File: src/rtl/rv32i_types.sv
// ============================================================================
// Module   : rv32i_types (package)
// Purpose  : Shared front-end types: fetch sequencer state encoding and the
//            pc/instruction packet carried from imem to the instruction queue.
// Revision : 1.0 - initial release
// ============================================================================
`default_nettype none

package rv32i_types;

   typedef enum logic [1:0] {
      ISSUE  = 2'd0,
      WAIT   = 2'd1,
      SQUASH = 2'd2,
      HOLD   = 2'd3
   } fetch_ctrl_state_t;

   typedef struct packed {
      logic [31:0] pc;
      logic [31:0] inst;
   } fetch_pkt_t;

   localparam logic [3:0]  RMASK_WORD = 4'hF;
   localparam logic [31:0] PC_STEP    = 32'd4;

   // Sequential PC; 32-bit modulo so the top of the address space wraps to 0.
   function automatic logic [31:0] next_pc(input logic [31:0] pc);
      return pc + PC_STEP;
   endfunction

endpackage

`default_nettype wire

File: src/rtl/fetch_ctrl_if.sv
// ============================================================================
// Module   : fetch_ctrl_if
// Purpose  : Bundles the fetch sequencer's imem read port, instruction-queue
//            push side, redirect input and performance counters.
//            master = fetch sequencer, slave = surrounding front end.
// Revision : 1.0 - initial release
// ============================================================================
`default_nettype none

interface fetch_ctrl_if;
   logic        branch_mispredict;
   logic [31:0] redirect_pc;
   logic        queue_full;
   logic [31:0] imem_addr;
   logic [3:0]  imem_rmask;
   logic        imem_resp;
   logic [31:0] imem_rdata;
   logic        fetch_valid;
   logic [31:0] fetch_pc;
   logic [31:0] fetch_inst;
   logic [31:0] perf_fetched;
   logic [31:0] perf_squashed;

   modport master (
      input  branch_mispredict, redirect_pc, queue_full, imem_resp, imem_rdata,
      output imem_addr, imem_rmask, fetch_valid, fetch_pc, fetch_inst,
             perf_fetched, perf_squashed
   );

   modport slave (
      output branch_mispredict, redirect_pc, queue_full, imem_resp, imem_rdata,
      input  imem_addr, imem_rmask, fetch_valid, fetch_pc, fetch_inst,
             perf_fetched, perf_squashed
   );
endinterface

`default_nettype wire

File: src/rtl/fetch_skid.sv
// ============================================================================
// Module   : fetch_skid
// Purpose  : Single-entry hold register for a fetched pc/instruction packet
//            that arrived while the instruction queue was full.
// Revision : 1.0 - initial release
// ============================================================================
`default_nettype none

module fetch_skid
   import rv32i_types::*;
(
   input  wire logic       clk,
   input  wire logic       rst,
   input  wire logic       load,
   input  wire logic       clear,
   input  wire fetch_pkt_t din,
   output fetch_pkt_t      dout,
   output logic            valid
);

   fetch_pkt_t pkt;
   logic       pkt_valid;

   // Capture a packet on load; clear wipes it back to the reset image.
   always_ff @(posedge clk or posedge rst) begin
      if (rst) begin
         pkt       <= '0;
         pkt_valid <= 1'b0;
      end else if (clear) begin
         pkt       <= '0;
         pkt_valid <= 1'b0;
      end else if (load) begin
         pkt       <= din;
         pkt_valid <= 1'b1;
      end
   end

   assign dout  = pkt;
   assign valid = pkt_valid;

endmodule

`default_nettype wire

File: src/rtl/fetch_ctrl.sv
// ============================================================================
// Module   : fetch_ctrl
// Purpose  : Fetch sequencer owning the PC and the single imem read port.
//            Issues reads, pushes pc/inst to the instruction queue, parks a
//            response in a skid register while the queue is full, and
//            redirects on mispredict while discarding stale responses.
//            Optional macro FETCH_CTRL_PERF_EN enables the perf counters;
//            without it both counter ports are tied to zero.
// Revision : 1.0 - initial release
// ============================================================================
`default_nettype none

module fetch_ctrl
   import rv32i_types::*;
#(
   parameter logic [31:0] RESET_PC = 32'h1eceb000
) (
   input  wire logic    clk,
   input  wire logic    rst,
   fetch_ctrl_if.master bus
);

   fetch_ctrl_state_t state, state_nx;
   logic [31:0]       pc, pc_nx, pc_inc;
   logic              skid_load, skid_clear, squash_evt;
   fetch_pkt_t        hold_pkt;
   logic              hold_valid;
   logic [3:0]        rmask;
   logic [31:0]       addr;
   logic              push;
   logic [31:0]       push_pc, push_inst;

   assign pc_inc = next_pc(pc);

   fetch_skid u_skid (
      .clk   (clk),
      .rst   (rst),
      .load  (skid_load),
      .clear (skid_clear),
      .din   ('{pc: pc, inst: bus.imem_rdata}),
      .dout  (hold_pkt),
      .valid (hold_valid)
   );

   // State and PC registers.
   always_ff @(posedge clk or posedge rst) begin
      if (rst) begin
         state <= ISSUE;
         pc    <= RESET_PC;
      end else begin
         state <= state_nx;
         pc    <= pc_nx;
      end
   end

   // Next state / next PC; pc always names the next word to request or the
   // word currently outstanding.
   always_comb begin
      state_nx   = state;
      pc_nx      = pc;
      skid_load  = 1'b0;
      skid_clear = 1'b0;
      squash_evt = 1'b0;
      case (state)
         ISSUE: begin
            if (bus.branch_mispredict)  pc_nx    = bus.redirect_pc;
            else if (!bus.queue_full)   state_nx = WAIT;
         end
         WAIT: begin
            if (bus.branch_mispredict && bus.imem_resp) begin
               pc_nx      = bus.redirect_pc;
               state_nx   = ISSUE;
               squash_evt = 1'b1;
            end else if (bus.branch_mispredict) begin
               pc_nx    = bus.redirect_pc;
               state_nx = SQUASH;
            end else if (bus.imem_resp && !bus.queue_full) begin
               pc_nx = pc_inc;
            end else if (bus.imem_resp) begin
               skid_load = 1'b1;
               pc_nx     = pc_inc;
               state_nx  = HOLD;
            end
         end
         SQUASH: begin
            if (bus.branch_mispredict) pc_nx = bus.redirect_pc;
            if (bus.imem_resp) begin
               state_nx   = ISSUE;
               squash_evt = 1'b1;
            end
         end
         HOLD: begin
            if (bus.branch_mispredict) begin
               skid_clear = 1'b1;
               pc_nx      = bus.redirect_pc;
               state_nx   = ISSUE;
               squash_evt = 1'b1;
            end else if (!bus.queue_full) begin
               skid_clear = 1'b1;
               state_nx   = ISSUE;
            end
         end
         default: state_nx = ISSUE;
      endcase
   end

   // Request and push outputs; both are held quiet while reset is asserted.
   always_comb begin
      rmask     = 4'h0;
      addr      = pc;
      push      = 1'b0;
      push_pc   = '0;
      push_inst = '0;
      if (!rst) begin
         case (state)
            ISSUE: begin
               if (!bus.branch_mispredict && !bus.queue_full) rmask = RMASK_WORD;
            end
            WAIT: begin
               if (!bus.branch_mispredict && bus.imem_resp && !bus.queue_full) begin
                  push      = 1'b1;
                  push_pc   = pc;
                  push_inst = bus.imem_rdata;
                  rmask     = RMASK_WORD;
                  addr      = pc_inc;
               end
            end
            HOLD: begin
               if (!bus.branch_mispredict && !bus.queue_full && hold_valid) begin
                  push      = 1'b1;
                  push_pc   = hold_pkt.pc;
                  push_inst = hold_pkt.inst;
               end
            end
            default: ;
         endcase
      end
   end

   assign bus.imem_rmask  = rmask;
   assign bus.imem_addr   = addr;
   assign bus.fetch_valid = push;
   assign bus.fetch_pc    = push_pc;
   assign bus.fetch_inst  = push_inst;

`ifdef FETCH_CTRL_PERF_EN
   logic [31:0] cnt_fetched, cnt_squashed;

   // Count pushes and discarded responses / dropped hold entries.
   always_ff @(posedge clk or posedge rst) begin
      if (rst) begin
         cnt_fetched  <= '0;
         cnt_squashed <= '0;
      end else begin
         if (push)       cnt_fetched  <= cnt_fetched + 32'd1;
         if (squash_evt) cnt_squashed <= cnt_squashed + 32'd1;
      end
   end

   assign bus.perf_fetched  = cnt_fetched;
   assign bus.perf_squashed = cnt_squashed;
`else
   assign bus.perf_fetched  = '0;
   assign bus.perf_squashed = '0;
`endif

endmodule

`default_nettype wire

File: src/flat_wrapper.sv
// flat-port wrapper written by rule: the top's interface ports become plain ports
module fetch_ctrl_flat import rv32i_types::*;
#(
   parameter logic [31:0] RESET_PC = 32'h1eceb000
)
  (clk, rst, bus_branch_mispredict, bus_redirect_pc, bus_queue_full, bus_imem_resp, bus_imem_rdata, bus_imem_addr, bus_imem_rmask, bus_fetch_valid, bus_fetch_pc, bus_fetch_inst, bus_perf_fetched, bus_perf_squashed);
  fetch_ctrl_if bus_i ();
  input  wire logic clk;
  input  wire logic rst;
  input wire logic [$bits(bus_i.branch_mispredict)-1:0] bus_branch_mispredict;
  input wire logic [$bits(bus_i.redirect_pc)-1:0] bus_redirect_pc;
  input wire logic [$bits(bus_i.queue_full)-1:0] bus_queue_full;
  input wire logic [$bits(bus_i.imem_resp)-1:0] bus_imem_resp;
  input wire logic [$bits(bus_i.imem_rdata)-1:0] bus_imem_rdata;
  output wire logic [$bits(bus_i.imem_addr)-1:0] bus_imem_addr;
  output wire logic [$bits(bus_i.imem_rmask)-1:0] bus_imem_rmask;
  output wire logic [$bits(bus_i.fetch_valid)-1:0] bus_fetch_valid;
  output wire logic [$bits(bus_i.fetch_pc)-1:0] bus_fetch_pc;
  output wire logic [$bits(bus_i.fetch_inst)-1:0] bus_fetch_inst;
  output wire logic [$bits(bus_i.perf_fetched)-1:0] bus_perf_fetched;
  output wire logic [$bits(bus_i.perf_squashed)-1:0] bus_perf_squashed;
  assign bus_i.branch_mispredict = bus_branch_mispredict;
  assign bus_i.redirect_pc = bus_redirect_pc;
  assign bus_i.queue_full = bus_queue_full;
  assign bus_i.imem_resp = bus_imem_resp;
  assign bus_i.imem_rdata = bus_imem_rdata;
  assign bus_imem_addr = bus_i.imem_addr;
  assign bus_imem_rmask = bus_i.imem_rmask;
  assign bus_fetch_valid = bus_i.fetch_valid;
  assign bus_fetch_pc = bus_i.fetch_pc;
  assign bus_fetch_inst = bus_i.fetch_inst;
  assign bus_perf_fetched = bus_i.perf_fetched;
  assign bus_perf_squashed = bus_i.perf_squashed;
  fetch_ctrl #(.RESET_PC(RESET_PC)) u_core (.clk(clk), .rst(rst), .bus(bus_i));
endmodule
File: config.mk
export PLATFORM = asap7
export DESIGN_NAME = fetch_ctrl_flat
export DESIGN_NICKNAME = d
export VERILOG_FILES = /design/src/rtl/rv32i_types.sv /design/src/rtl/fetch_ctrl_if.sv /design/src/rtl/fetch_skid.sv /design/src/rtl/fetch_ctrl.sv /design/src/flat_wrapper.sv
export SDC_FILE = /design/constraint.sdc
export NUM_CORES = 1
export LEC_CHECK = 0
export BUFFER_PORTS_ARGS = -buffer_cell BUFx2_ASAP7_75t_R
export CORE_MARGIN = 2
export CORE_UTILIZATION = 37
export CORNER = BC
export DETAILED_ROUTE_END_ITERATION = 12
export GPL_TIMING_DRIVEN = 1
export PLACE_DENSITY = 0.68
export REMOVE_ABC_BUFFERS = 1
export SLEW_MARGIN = 0
export SYNTH_ARGS = -nofsm -noshare
export SYNTH_HDL_FRONTEND = slang
export SYNTH_SLANG_ARGS = --single-unit
File: constraint.sdc
# times in ps, capacitances in fF
create_clock -name clk -period 410 [get_ports clk]
set_input_delay 41 -clock clk [delete_from_list [all_inputs] [get_ports clk]]
set_output_delay 41 -clock clk [all_outputs]
set_load 10 [all_outputs]
File: asap7_excerpts/config.mk
# From asap7/config.mk (excerpt)
# The design's config.mk overrides what is set with ?=.
export DONT_USE_CELLS          = *x1p*_ASAP7* *xp*_ASAP7*
export DONT_USE_CELLS          += SDF* ICG*
export PLACE_DENSITY ?= 0.60
export MIN_ROUTING_LAYER       ?= M2
export MIN_CLK_ROUTING_LAYER   ?= M4
export MAX_ROUTING_LAYER       ?= M7
File: asap7_excerpts/tech.lef
# From asap7/lef/asap7_tech_1x_201209.lef (excerpt)
LAYER M1
  TYPE ROUTING ;
  DIRECTION VERTICAL ;
  PITCH 0.036 ;
  WIDTH 0.018 ;
END M1
LAYER M2
  TYPE ROUTING ;
  DIRECTION HORIZONTAL ;
  WIDTH 0.018 ;
  PITCH 0.045 0.036 ;
END M2
LAYER M3
  TYPE ROUTING ;
  DIRECTION VERTICAL ;
  PITCH 0.036 ;
  WIDTH 0.018 ;
END M3
LAYER M4
  TYPE ROUTING ;
  DIRECTION HORIZONTAL ;
  PITCH 0.048 ;
  WIDTH 0.024 ;
END M4
LAYER M5
  TYPE ROUTING ;
  DIRECTION VERTICAL ;
  PITCH 0.048 ;
  WIDTH 0.024 ;
END M5
LAYER M6
  TYPE ROUTING ;
  DIRECTION HORIZONTAL ;
  PITCH 0.064 ;
  WIDTH 0.032 ;
END M6
LAYER M7
  TYPE ROUTING ;
  DIRECTION VERTICAL ;
  PITCH 0.064 ;
  WIDTH 0.032 ;
  TYPE ROUTING ;
  DIRECTION VERTICAL ;
END M7
# From asap7/lef/asap7sc7p5t_28_R_1x_220121a.lef (excerpt)
SITE asap7sc7p5t
  CLASS CORE ;
  SIZE 0.054 BY 0.270 ;
END asap7sc7p5t
File: asap7_excerpts/setRC.tcl
# From asap7/setRC.tcl (excerpt)
# Resistance in kohm and capacitance in fF, per um of wire. Final timing uses extracted values instead.
set_layer_rc -layer M2 -resistance 4.62311E-02 -capacitance 1.84542E-01
set_layer_rc -layer M3 -resistance 3.63251E-02 -capacitance 1.53955E-01
set_layer_rc -layer M4 -resistance 2.03083E-02 -capacitance 1.89434E-01
set_layer_rc -layer M5 -resistance 1.93005E-02 -capacitance 1.71593E-01
set_layer_rc -layer M6 -resistance 1.18619E-02 -capacitance 1.76146E-01
set_layer_rc -layer M7 -resistance 1.25311E-02 -capacitance 1.47030E-01
set_wire_rc -signal -resistance 3.23151E-02 -capacitance 1.73323E-01
set_wire_rc -clock -resistance 5.13971E-02 -capacitance 1.44549E-01
File: asap7_excerpts/cells.lib
/* Excerpt of the cell library that the flow read, with its values unchanged. Cells: for some kinds
   of gate, the type with the most total area after synthesis of the first run. Some cells of the
   worst setup path after synthesis of the first run are included. Some of that path's arcs have
   their delay table, with only the index points near the path's slews and loads. All files have the
   units and conditions of the first. Everything else is left out. */
/* asap7/lib/NLDM/asap7sc7p5t_INVBUF_RVT_FF_nldm_220122.lib.gz */
library (asap7sc7p5t_INVBUF_RVT_FF_nldm_211120) {
  delay_model : table_lookup;
  capacitive_load_unit (1,ff);
  leakage_power_unit : "1pW";
  time_unit : "1ps";
  voltage_unit : "1V";
  nom_temperature : 0;
  nom_voltage : 0.77;
  operating_conditions (PVT_0P77V_0C) {
    process : 1;
    temperature : 0;
    voltage : 0.77;
  }
  lu_table_template (delay_template_7x7_x1) {
    variable_1 : input_net_transition;
    variable_2 : total_output_net_capacitance;
  }
  cell (BUFx2_ASAP7_75t_R) {
    area : 0.0729;
    leakage_power () {
      value : 86.9786;
    }
    pin (Y) {
      direction : output;
      function : "A";
    }
    pin (A) {
      direction : input;
      capacitance : 0.577042;
    }
  }
  cell (BUFx3_ASAP7_75t_R) {
    area : 0.08748;
    pin (Y) {
      direction : output;
      function : "A";
      timing () {
        related_pin : "A";
        timing_sense : positive_unate;
        timing_type : combinational;
        cell_fall (delay_template_7x7_x1) {
          index_1 ("5, 10, 20");
          index_2 ("2.88, 5.76, 11.52");
          values ( \
            "13.7857, 16.5021, 21.2998", \
            "15.4008, 18.1104, 22.91", \
            "18.4813, 21.196, 26.0084" \
          );
        }
      }
    }
    pin (A) {
      direction : input;
      capacitance : 0.693513;
    }
  }
}
/* asap7/lib/NLDM/asap7sc7p5t_OA_RVT_FF_nldm_211120.lib.gz */
library (asap7sc7p5t_OA_RVT_FF_nldm_211120) {
  cell (OAI21x1_ASAP7_75t_R) {
    area : 0.11664;
    leakage_power () {
      value : 91.5746;
    }
    pin (Y) {
      direction : output;
      function : "(!A1 * !A2) + (!B)";
    }
    pin (A1) {
      direction : input;
      capacitance : 1.23921;
    }
    pin (A2) {
      direction : input;
      capacitance : 1.07892;
    }
    pin (B) {
      direction : input;
      capacitance : 1.37889;
    }
  }
}
/* asap7/lib/NLDM/asap7sc7p5t_SIMPLE_RVT_FF_nldm_211120.lib.gz */
library (asap7sc7p5t_SIMPLE_RVT_FF_nldm_250407) {
  lu_table_template (delay_template_7x7) {
    variable_1 : input_net_transition;
    variable_2 : total_output_net_capacitance;
  }
  cell (OR3x1_ASAP7_75t_R) {
    area : 0.08748;
    cell_leakage_power : 72.8067;
    leakage_power () {
      value : 72.8067;
    }
    pin (Y) {
      direction : output;
      function : "(A) + (B) + (C)";
      timing () {
        related_pin : "B";
        timing_sense : positive_unate;
        timing_type : combinational;
        cell_fall (delay_template_7x7) {
          index_1 ("10, 20, 40");
          index_2 ("0.72, 1.44");
          values ( \
            "20.2748, 22.8326", \
            "22.4748, 25.0305", \
            "25.9875, 28.6273" \
          );
        }
      }
    }
    pin (A) {
      direction : input;
      capacitance : 0.653695;
    }
    pin (B) {
      direction : input;
      capacitance : 0.613187;
    }
    pin (C) {
      direction : input;
      capacitance : 0.646268;
    }
  }
  cell (OR5x1_ASAP7_75t_R) {
    area : 0.11664;
    pin (Y) {
      direction : output;
      function : "(A) + (B) + (C) + (D) + (E)";
      timing () {
        related_pin : "C";
        timing_sense : positive_unate;
        timing_type : combinational;
        cell_fall (delay_template_7x7) {
          index_1 ("10, 20");
          index_2 ("1.44, 2.88");
          values ( \
            "33.8577, 39.0094", \
            "35.6496, 40.7989" \
          );
        }
      }
      timing () {
        related_pin : "E";
        timing_sense : positive_unate;
        timing_type : combinational;
        cell_fall (delay_template_7x7) {
          index_1 ("10, 20, 40");
          index_2 ("0.72, 1.44, 2.88, 5.76");
          values ( \
            "32.3439, 35.5111, 40.6736, 49.1681", \
            "33.7983, 36.968, 42.1233, 50.6051", \
            "36.176, 39.3605, 44.5211, 53.0345" \
          );
        }
      }
    }
    pin (A) {
      direction : input;
      capacitance : 0.56734;
    }
    pin (B) {
      direction : input;
      capacitance : 0.522478;
    }
    pin (C) {
      direction : input;
      capacitance : 0.520474;
    }
    pin (D) {
      direction : input;
      capacitance : 0.52088;
    }
    pin (E) {
      direction : input;
      capacitance : 0.561649;
    }
  }
  cell (XOR2x2_ASAP7_75t_R) {
    area : 0.16038;
    pin (Y) {
      direction : output;
      function : "(A * !B) + (!A * B)";
      timing () {
        related_pin : "B";
        timing_sense : non_unate;
        timing_type : combinational;
        cell_rise (delay_template_7x7) {
          index_1 ("5, 10, 20");
          index_2 ("5.76, 11.52, 23.04");
          values ( \
            "30.8549, 38.8895, 54.2573", \
            "32.4869, 40.5247, 55.8974", \
            "35.4471, 43.4804, 58.8523" \
          );
        }
      }
    }
    pin (A) {
      direction : input;
      capacitance : 0.995826;
    }
    pin (B) {
      direction : input;
      capacitance : 1.08174;
    }
  }
}
/* asap7/lib/NLDM/asap7sc7p5t_SEQ_RVT_FF_nldm_220123.lib */
library (asap7sc7p5t_SEQ_RVT_FF_nldm_220123) {
  lu_table_template (delay_template_7x7) {
    variable_1 : input_net_transition;
    variable_2 : total_output_net_capacitance;
  }
  cell (DFFASRHQNx1_ASAP7_75t_R) {
    area : 0.37908;
    leakage_power () {
      value : 190.671;
    }
    pin (QN) {
      direction : output;
      function : "IQN";
      timing () {
        related_pin : "CLK";
        timing_sense : non_unate;
        timing_type : rising_edge;
        cell_fall (delay_template_7x7) {
          index_1 ("5, 10");
          index_2 ("2.88, 5.76, 11.52");
          values ( \
            "46.7566, 56.3899, 71.9257", \
            "48.2945, 57.9249, 73.4601" \
          );
        }
      }
    }
    pin (CLK) {
      direction : input;
      capacitance : 0.503152;
    }
    pin (D) {
      direction : input;
      capacitance : 0.623429;
    }
    pin (RESETN) {
      direction : input;
      capacitance : 0.802909;
    }
    pin (SETN) {
      direction : input;
      capacitance : 1.16446;
    }
    ff (IQN,IQNN) {
      clear : "!SETN";
      clocked_on : "CLK";
      next_state : "!D";
      preset : "!RESETN";
    }
  }
}
-- After elaboration in Yosys (flattened, before gate mapping)
Cells that the tools add are included.
- bits in registers: 99
- input port bits: 69
- output and inout port bits: 165
- $add $sub $neg: 1
- eq/ne operators: 11
- muxes and demuxes: 47
- reductions and logical operators: 13
- operators by type and width (cell ; number):
    $mux 32 ; 14
    $pmux 32 s2 ; 3
    $mux 64 ; 2
    $add 32x3->32 const B ; 1
    $mux 2 ; 9
    $mux 1 ; 13
    $mux 4 ; 3
    $ne 4x3->1 const B ; 2
    $pmux 2 s4 ; 1
    $pmux 4 s2 ; 1
    $logic_and 1x1->1 ; 6
    $ne 2x2->1 const B ; 3
    $reduce_and 6->1 ; 1
    $ne 5x3->1 const B ; 1
    $eq 2x2->1 const B ; 2
    $ne 3x3->1 const B ; 1
    $reduce_or 3->1 ; 1
    $eq 2x1->1 const B ; 1
    $logic_not 1->1 ; 2
    $logic_not 2->1 ; 1
    $ne 2x1->1 const B ; 1
    $pmux 1 s2 ; 1
    $reduce_and 2->1 ; 1
    $reduce_bool 2->1 ; 1

-- Longest topological paths before layout
Gate-level depths: netlist of the first run.
- depth after elaboration: 8
- mapped depth: 8
- gate-level depth less buffers: 5

-- Cells and area by module
Synthesis of the first run repeated with hierarchy kept, for this count alone.
- cell total of the unflattened synthesis: 831
- area, all modules: 104.509 µm²
- modules (own cells, without submodules) (module ; times used ; cells each ; area an instance (µm²) ; seq. area each (µm²)):
    fetch_ctrl ; 1 ; 484 ; 56.614 ; 12.889
    fetch_skid ; 1 ; 347 ; 47.895 ; 24.640

-- Worst setup path after synthesis of the first run
No wires, ideal clock.
- kind: register to output
- from: register u_core.pc[6]
- to: output bus_imem_addr[28]
- data arrival time: 266.7 ps
- required time: 369.0 ps
- path slack: 102.3 ps
- cell stages (with the launch flop): 8
- buffers on the path: 2
- cell sequence: DFFASRHQNx1 > OR5x1 > BUFx3 > OR5x1 > BUFx3 > OR5x1 > OR3x1 > XOR2x2
- word-level cells in the longest chain between the ends: 4
- RTL lines (item ; RTL line ; source):
    start, declared ; fetch_ctrl.sv:24 ; logic [31:0] pc, pc_nx, pc_inc;
    start signal, assigned ; fetch_ctrl.sv:52 ; pc <= pc_nx;
    $add 32x3->32 ; rv32i_types.sv:28 ; return pc + PC_STEP;
    $mux 32 ; fetch_ctrl.sv:120 ; if (!bus.branch_mispredict && bus.imem_resp && !bus.queue_full) begin
    $mux 32 ; fetch_ctrl.sv:115 ; case (state)
    $mux 32 ; fetch_ctrl.sv:114 ; if (!rst) begin
    end, declared ; flat_wrapper.sv:15 ; output wire logic [$bits(bus_i.imem_addr)-1:0] bus_imem_addr;
Every way passes these cells.

-- Worst setup path in the final report of the first run
Same ends and word-level chain as after synthesis.

-- Use of the excerpt's cells after synthesis of the first run
- cells by type (cell type ; number ; area (µm²)):
    DFFASRHQNx1 ; 99 ; 37.529
    BUFx2 ; 143 ; 10.425
    OAI21x1 ; 72 ; 8.398
    OR3x1 ; 61 ; 5.336
    XOR2x2 ; 13 ; 2.085
    OR5x1 ; 10 ; 1.166
    BUFx3 ; 4 ; 0.350
    types not in the excerpt (24) ; 317 ; 32.120
    total ; 719 ; 97.409

-- Cell delays on the worst setup path before layout of the first run
No wires, ideal clock.
- kind: register to output
- launch clock arrival: 0.0 ps
- arcs (cell type ; timing arc ; edge in and out ; input slew (ps) ; output load (fF) ; arc delay (ps)):
    DFFASRHQNx1 ; CLK->QN ; rise->fall ; 0.0 ; 5.22 ; 53.0
    OR5x1 ; E->Y ; fall->fall ; 37.9 ; 0.69 ; 35.8
    BUFx3 ; A->Y ; fall->fall ; 11.6 ; 5.18 ; 18.0
    OR5x1 ; C->Y ; fall->fall ; 11.9 ; 1.83 ; 35.6
    BUFx3 ; A->Y ; fall->fall ; 17.3 ; 6.09 ; 20.6
    OR5x1 ; E->Y ; fall->fall ; 13.5 ; 2.76 ; 40.8
    OR3x1 ; B->Y ; fall->fall ; 22.0 ; 1.08 ; 24.1
    XOR2x2 ; B->Y ; fall->rise ; 10.9 ; 10.00 ; 38.7
- data arrival time: 266.7 ps
- required time: 369.0 ps
- path slack: 102.3 ps

==> reports/qor.csv, run 1 <==
metric,value,unit
cts.path.max_buffers,2,
fp.dieW,20.2,um
cap_viol_max_count,0,
setup_ws,6.99,ps
via_per_inst,7.36,
rr_worst_depth,6,
path_clk_slew,23,ps
yosys_warnings,1,
cp.arrival,362,ps
wl_per_cell,2.63,um
worstSetupPathType,flip-flop to primary output,
crit_path_end_kind,primary output,
wl_m2,997,um
pre_cts_ws,60.8,ps
ys_seq_elements,99,
yosys.area.top_type,DFFASRHQNx1,
syn2layout_area_growth,18.3,%
synthFlopType,DFFASRHQNx1,
power.density,11200,nW/um^2
antenna_cells,0,
grt_pass1_vias,7242,
ant_nets,0,
leakage,56.0,nW
first_pass_iters,4,
ys_types,31,
design_area,115,um^2
critPathMaxFanout,15,
min_delay_worst_endpoint,u_core.pc[31]$_DFFE_PP0P_,
overflow,0,
rsz0062_at_grt,no,
r2r_slack,114,ps
clock-sinks,99,
track_usage,8.06,%
vdd_drop_max,2630,uV
slew_headroom,28.3,%
drcViolationCount,0,
required,369,ps
nets,1026,
start_kind,flip-flop,
initial_utilization,37.9,%
highest_layer,M5,
portBuffers,169,
core,257,um^2
ys_seq_area_share,38.5,%
worstMarginPinSlew,229,ps
min_period,403,ps
dieArea,409,um^2
avgSynthCellArea,0.135,um^2
fin_util,44.8,%
period_share,98.3,%
fmax,2480,MHz
num_rows,59,
whs_path_depth,3,
dp_hpwl,2030,um
async_flop_share,100,%
yosys-top-cells-count,"143 x BUFx2, 99 x DFFASRHQNx1, 72 x OAI21x1",
synth_cells,719,
clockRootBuffer,BUFx4,
grt_pass1_wl,4210,um
drv_slew,0,
synthTopCellsByArea,"DFFASRHQNx1 39%, BUFx2 11%, OAI21x1 8.6%, OAI22x1 5.5%, OR3x1 5.5%",
gp_congestion,0.559,
wl_m4,337,um
wirelength,2840,um
ios,234,
hold_violations,0,
r2r-end,u_core.pc[19]$_DFFE_PP1P_,
drive_gt1_share,36.2,%
worstReg2RegStart,u_core.pc[6]$_DFFE_PP0P_,
num_vias,7953,
outcome,finished clean,
synth_most_common_cell,BUFx2,
first_iter_violations,240,
cts_inserted_buffers,9,
setup_violations,0,
cts_max_level,3,
final.setup_skew,4.75,ps
hold_class,input pin to flip-flop,
clkLatencyLatePin,51,ps
synth_top_area_share,38.5,%
grt_max_degree,60,
min_from,bus_redirect_pc[31],
die_y,20.2,um
place_area,112,um^2
power.total,1.29,mW
syn-cell-area,97.4,um^2
wl_m3,1340,um
cts_tree,done,
worst max path at each step:
stage / startpoint / endpoint / slack [ps] / cells after the start
3_3_place_gp: u_core.pc[6]$_DFFE_PP0P_ / bus_imem_addr[28] / 63 / 6
4_1_cts: u_core.pc[6]$_DFFE_PP0P_ / bus_imem_addr[28] / 1 / 6
5_1_grt: u_core.pc[6]$_DFFE_PP0P_ / bus_imem_addr[28] / 0.4 / 6
3_5_place_dp: u_core.pc[6]$_DFFE_PP0P_ / bus_imem_addr[28] / 61 / 6
6_report: u_core.pc[6]$_DFFE_PP0P_ / bus_imem_addr[28] / 7 / 6
2_1_floorplan: u_core.state[0]$_DFFE_PP0P_ / bus_imem_addr[23] / -50 / 5
where the power goes:
group	switching (mW)	internal, mW
registers	0.105	0.471
logic	0.270	0.201
clock network	0.131	0.108
total	0.507	0.780
layout by cell type (no fill, tap or decap), drive strengths merged, types with 12 or more instances in the layout:
cell type / count
AO21: 23
AO32: 34
BUF: 226
DFFASRHQN: 99
INV: 62
NOR2: 12
OA21: 49
OA211: 12
OAI21: 72
OAI22: 37
OR2: 12
OR3: 61
TIEHI: 99
TIELO: 64
XNOR2: 16
XOR2: 13
per-layer routing:
metal | up-vias | track usage, %
M7 | - | 0
M3 | 618 | 15.6
M6 | 0 | 0
M2 | 4400 | 17.6
M1 | 2779 | -
M4 | 156 | 3.38
M5 | 0 | 2.92
per-stage QoR:
stage                     cells  TNS, ps  hold WS, ps
after floorplan             733    -3782         40.6
after global placement     1041        0         42.6
after detailed placement   1041        0         42.7
after CTS                  1059        0       0.0225
after global routing       1080        0        0.149
final                      1080        0         3.40
cell families after synthesis:
logic type	count (synthesis)	share of synthesized area, %
buf+inv	206	13.7
xor+xnor	29	4.77
flops	99	38.5
other cells	2	0.0898
compound gates	252	30.6
simple gates	131	12.3
state kept, by name, summed over array words and instances, names as in the netlist:
register and flops:
u_core.state 2, u_core.u_skid.valid 1, u_core.pc 32, u_core.u_skid.dout 64
final cells by class:
type / instances / area [um^2]
fillers: 1362 / 142
multi-input cells: 412 / 46.6
flip-flops and latches: 99 / 37.5
repair buffers: 213 / 16.0
tie cells: 163 / 7.13
well taps: 118 / 3.44
inverters: 59 / 2.60
clock buffers: 13 / 1.68
clock inverters: 3 / 0.306
repair_timing:
action	CTS	global route
setup endpoints to repair	0	2
endpoints found under the hold margin	2	21
setup buffers	0	0
resized for setup	0	1
hold buffers	2	21
critical path, stage by stage, from the launching register on:
cell and delay [ps]:
DFFASRHQNx1 61, OR5x1 54, OR5x2 62, OR5x1 47, OR3x1 25, XOR2x2 24, BUFx2 25
Power figures use the tool's default switching activity.
==> run 2: changes to the inputs <==
Settings changed: CORE_MARGIN 2 to 0.75.
==> run 2 against run 1 <==
- clock skew decreased by 1.4 ps
- first-iteration DRC count decreased by 20%
- design area decreased by 1.4%
- maximum frequency increased by 1.2%
- critical endpoint unchanged
- largest power group unchanged
- critical path depth unchanged
- register-to-register slack about the same
- cell count decreased by 1.9%
==> reports/qor.csv, run 2 (same netlist as run 1, synthesis figures left out) <==
metric,value,unit,change
ant_nets,0,,unchanged
num_rows,59,,unchanged
cts_setup_buffers,0,,unchanged
grt_pass1_wl,3800,um,-9.6%
vdd_drop_max,2730,uV,+3.6%
first_pass_iters,4,,unchanged
clock-sinks,99,,unchanged
ios,234,,unchanged
period_share,97.1,%,-1.2 points
worstSetupPathType,flip-flop to primary output,,
dieArea,314,um^2,-23%
cp_top_family,simple AND/OR/NAND/NOR gates,,
worstMarginPinSlew,201,ps,-28.1 ps
final.setup_skew,3.35,ps,-1.39 ps
critPathMaxFanout,17,,+2
cts_tree,done,,
largest_reg_flops,64,,unchanged
outcome,finished clean,,
cp.depth,6,,unchanged
finalSetupTns,0,ps,unchanged
place_area,112,um^2,+0.21%
drv_slew,0,,unchanged
via_per_inst,7.48,,+1.6%
cap_viol_max_count,0,,unchanged
instances_no_fill,1059,,-1.9%
antenna_cells,0,,unchanged
min_period,398,ps,-4.91 ps
cp_common_cell,OR5x1,,
fmax,2510,MHz,+1.2%
cp.arrival,357,ps,-5 ps
rr_worst_depth,6,,unchanged
placedCellCount,1043,,+0.19%
leakage,55.1,nW,-1.6%
path_buf_inv,1,,unchanged
power.density,11100,nW/um^2,-0.62%
mostFrequentLayoutCell,BUFx2,,
portBuffers,169,,unchanged
gp_congestion,0.535,,-4.3%
wirelength,2500,um,-12%
whs_path_depth,3,,unchanged
start_kind,flip-flop,,
design_area,114,um^2,-1.4%
required,369,ps,about the same
cts_inserted_buffers,9,,unchanged
grt_max_degree,50,,-17%
syn2layout_area_growth,16.7,%,
power.total,1.26,mW,-2.0%
hold_violations,0,,unchanged
drive_gt1_share,34.8,%,-1.4 points
core,258,um^2,+0.33%
track_usage,9.39,%,+1.3 points
critPathSlowestCell,OR5x2,,
num_vias,7921,,-0.40%
crit_chain,"OR5x1, OR5x2, OR5x1, OR3x1, XOR2x2, BUFx2",,
overflow,0,,unchanged
layout_common_cells,"171 x BUFx2, 99 x DFFASRHQNx1, 99 x TIEHIx1, 72 x OAI21x1, 64 x TIELOx1",,
grt_pass1_vias,7263,,+0.29%
setup_violations,0,,unchanged
hold_class,input pin to flip-flop,,
die_y,17.7,um,-12%
path_clk_slew,21,ps,-2 ps
crit_path_end_kind,primary output,,
fin_util,44.0,%,-0.76 points
fp.dieW,17.7,um,-12%
cts_max_level,3,,unchanged
critPathMaxStageDelay,64,ps,about the same
clkLatencyLatePin,49,ps,-2 ps
wl_per_cell,2.36,um,-10%
initial_utilization,37.7,%,-0.13 points
drcViolationCount,0,,unchanged
clockRootBuffer,BUFx4,,
first_iter_violations,193,,-20%
cts.path.max_buffers,2,,unchanged
dp_hpwl,1710,um,-16%
rsz0062_at_grt,no,,
nets,1007,,-1.9%
slew_headroom,37.1,%,+8.8 points
## run 2: cell types whose count changed in the layout (fill, tap and decap cells not counted), sizes merged
cell | before | now
BUF | 226 | 207
INV | 62 | 60
## run 2: area by class of cell
type	instances	area, um^2
fillers	1400	144
multi-input cells	412	46.6
flip-flops and latches	99	37.5
repair buffers	194	14.7
tie cells	163	7.13
well taps	118	3.44
inverters	59	2.60
clock buffers	13	1.62
clock inverters	1	0.0875
## run 2: final timing paths
kind	from	to	slack (ps)
setup / recovery	u_core.pc[6]$_DFFE_PP0P_	bus_imem_addr[28]	12
hold / removal	bus_redirect_pc[4]	u_core.pc[4]$_DFFE_PP0P_	3
setup reg to reg	u_core.state[1]$_DFFE_PP0P_	u_core.u_skid.dout[23]$_DFFE_PP0P_	113
hold reg to reg	u_core.pc[1]$_DFFE_PP0P_	u_core.u_skid.dout[33]$_DFFE_PP0P_	43
max in group asynchronous	rst	u_core.u_skid.dout[15]$_DFFE_PP0P_	286
min in group asynchronous	rst	u_core.pc[4]$_DFFE_PP0P_	28
## run 2: routing by layer
metal / global-route usage [%] / routed length (um) / vias up
M7: 0 / 0 / -
M6: 0 / 0 / 0
M5: 3.07 / 108 / 0
M3: 17.1 / 1130 / 623
M2: 23.6 / 1000 / 4419
M1: - / - / 2739
M4: 2.59 / 261 / 140
## run 2: repair_timing
action / CTS / global route
hold endpoints to repair: 0 / 2
gates resized for setup: 0 / 1
hold buffers: 0 / 2
setup endpoints to repair: 0 / 6
## run 2: per-stage QoR
stage	hold WS (ps)	setup slack [ps]
global route	0.0474	2.92
floorplan	40.6	-50.4
global placement	42.1	59.1
CTS	0.129	0.651
finish	2.56	11.9
detailed placement	42.5	57.3
## run 2: worst register-to-register path: stages, from the launching register on
cell and delay [ps]:
DFFASRHQNx1 58, INVx1 27, OR3x1 40, OR3x4 74, BUFx6f 46, OAI21x1 23, OA21x2 18
## run 2: where the power goes
part	internal, mW	switching, mW	total, mW
sequential	0.471	0.104	0.575
clock	0.0980	0.121	0.219
combinational	0.199	0.269	0.468
total	0.767	0.494	1.26
==> run 3: changes to the inputs <==
Settings changed: CELL_PAD_IN_SITES_DETAIL_PLACEMENT set to 2, CELL_PAD_IN_SITES_GLOBAL_PLACEMENT set to 2, CORE_UTILIZATION 37 to 34, PLACE_DENSITY 0.68 to 0.9.
==> run 3 against run 2 <==
- via count rose by 1.8%
- flip-flop and latch count unchanged
- combinational power increased by 0.9%
- non-clock buffer count is 12 higher
==> reports/qor.csv, run 3 (same netlist as run 1, synthesis figures left out) <==
metric,value,unit,change
largest_reg_flops,64,,unchanged
nets,1019,,+1.2%
rsz0062_at_grt,no,,
wl_m4,218,um,-16%
cp.arrival,357,ps,about the same
whs_path_depth,2,,-1
wirelength,2830,um,+13%
cts_inserted_buffers,9,,unchanged
wl_m3,1410,um,+25%
cts.path.max_buffers,2,,unchanged
num_vias,8061,,+1.8%
finalSetupTns,0,ps,unchanged
hold_class,input pin to flip-flop,,
power.density,11100,nW/um^2,-0.22%
outcome,finished clean,,
first_pass_iters,4,,unchanged
dieArea,340,um^2,+8.1%
worstMarginPinSlew,166,ps,-35.6 ps
clkLatencyLatePin,51,ps,+2 ps
syn2layout_area_growth,17.8,%,
cap_viol_max_count,0,,unchanged
num_rows,62,,+5.1%
critPathMaxFanout,16,,-1
layout_common_cells,"179 x BUFx2, 99 x DFFASRHQNx1, 99 x TIEHIx1, 72 x OAI21x1, 64 x TIELOx1",,
slew_headroom,48.2,%,+11 points
min_period,398,ps,-0.238 ps
worstSetupPathType,flip-flop to primary output,,
grt_max_degree,42,,-16%
track_usage,9.91,%,+0.52 points
rr_worst_depth,7,,+1
leakage,56.1,nW,+1.9%
pre_cts_ws,52.5,ps,-4.86 ps
portBuffers,169,,unchanged
final.setup_skew,3.69,ps,+0.338 ps
initial_utilization,34.4,%,-3.3 points
clock-sinks,99,,unchanged
antenna_cells,0,,unchanged
cts_max_level,3,,unchanged
drcViolationCount,0,,unchanged
seqCellArea,37.5,um^2,unchanged
core,283,um^2,+9.6%
path_clk_slew,23,ps,+2 ps
hold_violations,0,,unchanged
start_kind,flip-flop,,
fillers,1781,,+27%
first_iter_violations,200,,+3.6%
overflow,0,,unchanged
setup_ws,12.1,ps,+0.238 ps
ant_nets,0,,unchanged
fmax,2510,MHz,about the same
drv_slew,0,,unchanged
multiInputGateArea,46.6,um^2,unchanged
grt_pass1_wl,4240,um,+11%
vdd_drop_max,2290,uV,-16%
fp.dieW,18.4,um,+4.0%
die_y,18.4,um,+4.0%
cts_tree,done,,
wl_per_cell,2.62,um,+11%
gp_congestion,0.541,,+1.2%
dp_hpwl,1950,um,+14%
grt_pass1_vias,7712,,+6.2%
required,369,ps,about the same
period_share,97.0,%,about the same
mostFrequentLayoutCell,BUFx2,,
via_per_inst,7.48,,about the same
clockRootBuffer,BUFx4,,
drive_gt1_share,35.6,%,+0.89 points
setup_violations,0,,unchanged
crit_path_end_kind,primary output,,
wl_m2,1050,um,+4.9%
ios,234,,unchanged
==> run 3: final timing paths <==
path                                             startpoint                                 end  slack (ps)
worst max register to register  u_core.state[0]$_DFFE_PP0P_           u_core.pc[24]$_DFFE_PP0P_         108
worst max-delay path               u_core.pc[6]$_DFFE_PP0P_                   bus_imem_addr[28]          12
min in group asynchronous                               rst           u_core.pc[10]$_DFFE_PP0P_          11
max in group asynchronous                               rst           u_core.pc[26]$_DFFE_PP1P_         281
worst min-delay path                     bus_imem_rdata[30]  u_core.u_skid.dout[30]$_DFFE_PP0P_           3
worst min register to register     u_core.pc[1]$_DFFE_PP0P_  u_core.u_skid.dout[33]$_DFFE_PP0P_          43
==> run 3: power by group <==
part           internal (mW)  switching (mW)  total, mW
combinational          0.200           0.273      0.472
sequential             0.470           0.105      0.576
clock                 0.0931           0.129      0.223
==> run 3: what timing repair did <==
item	in CTS	in global routing
endpoints found under the setup margin	1	1
gates resized for setup	1	0
pin swaps	0	1
hold buffers	3	6
setup buffers	0	2
hold endpoints to repair	3	6
==> run 3: area by class of cell <==
| class | count | area share [%] |
|---|---|---|
| Tap cell | 124 | 3.15 |
| Multi-Input combinational cell | 412 | 40.6 |
| Sequential cell | 99 | 32.7 |
| Timing Repair Buffer | 206 | 13.6 |
| Clock inverter | 3 | 0.216 |
| Tie cell | 163 | 6.21 |
| Inverter | 59 | 2.26 |
| Clock buffer | 12 | 1.27 |
==> run 3: critical path: stages (launching register included) <==
cell	delay (ps)
DFFASRHQNx1	62
OR5x1	54
OR5x2	44
BUFx6f	19
OR5x1	44
OR3x1	25
XOR2x2	25
BUFx2	25
==> run 3: metrics by stage <==
step / area (um^2) / power, mW / utilization (%) / instances / hold slack [ps]
floorplan: 93.7 / 0.982 / - / 733 / 40.6
global placement: 112 / 1.05 / 39.6 / 1052 / 42.0
detailed placement: 112 / 1.05 / 39.6 / 1052 / 43.0
CTS: 114 / 1.27 / 40.3 / 1070 / 0.582
global route: 115 / 1.31 / 40.6 / 1078 / 0.279
finish: 115 / 1.27 / 40.6 / 1078 / 2.75
==> run 3: metal layers <==
| layer | vias to the layer above | global-route usage (%) |
|---|---|---|
| M6 | 0 | 0 |
| M5 | 2 | 3.52 |
| M2 | 4590 | 22.0 |
| M7 | - | 0 |
| M4 | 165 | 2.38 |
| M1 | 2764 | - |
| M3 | 540 | 20.5 |
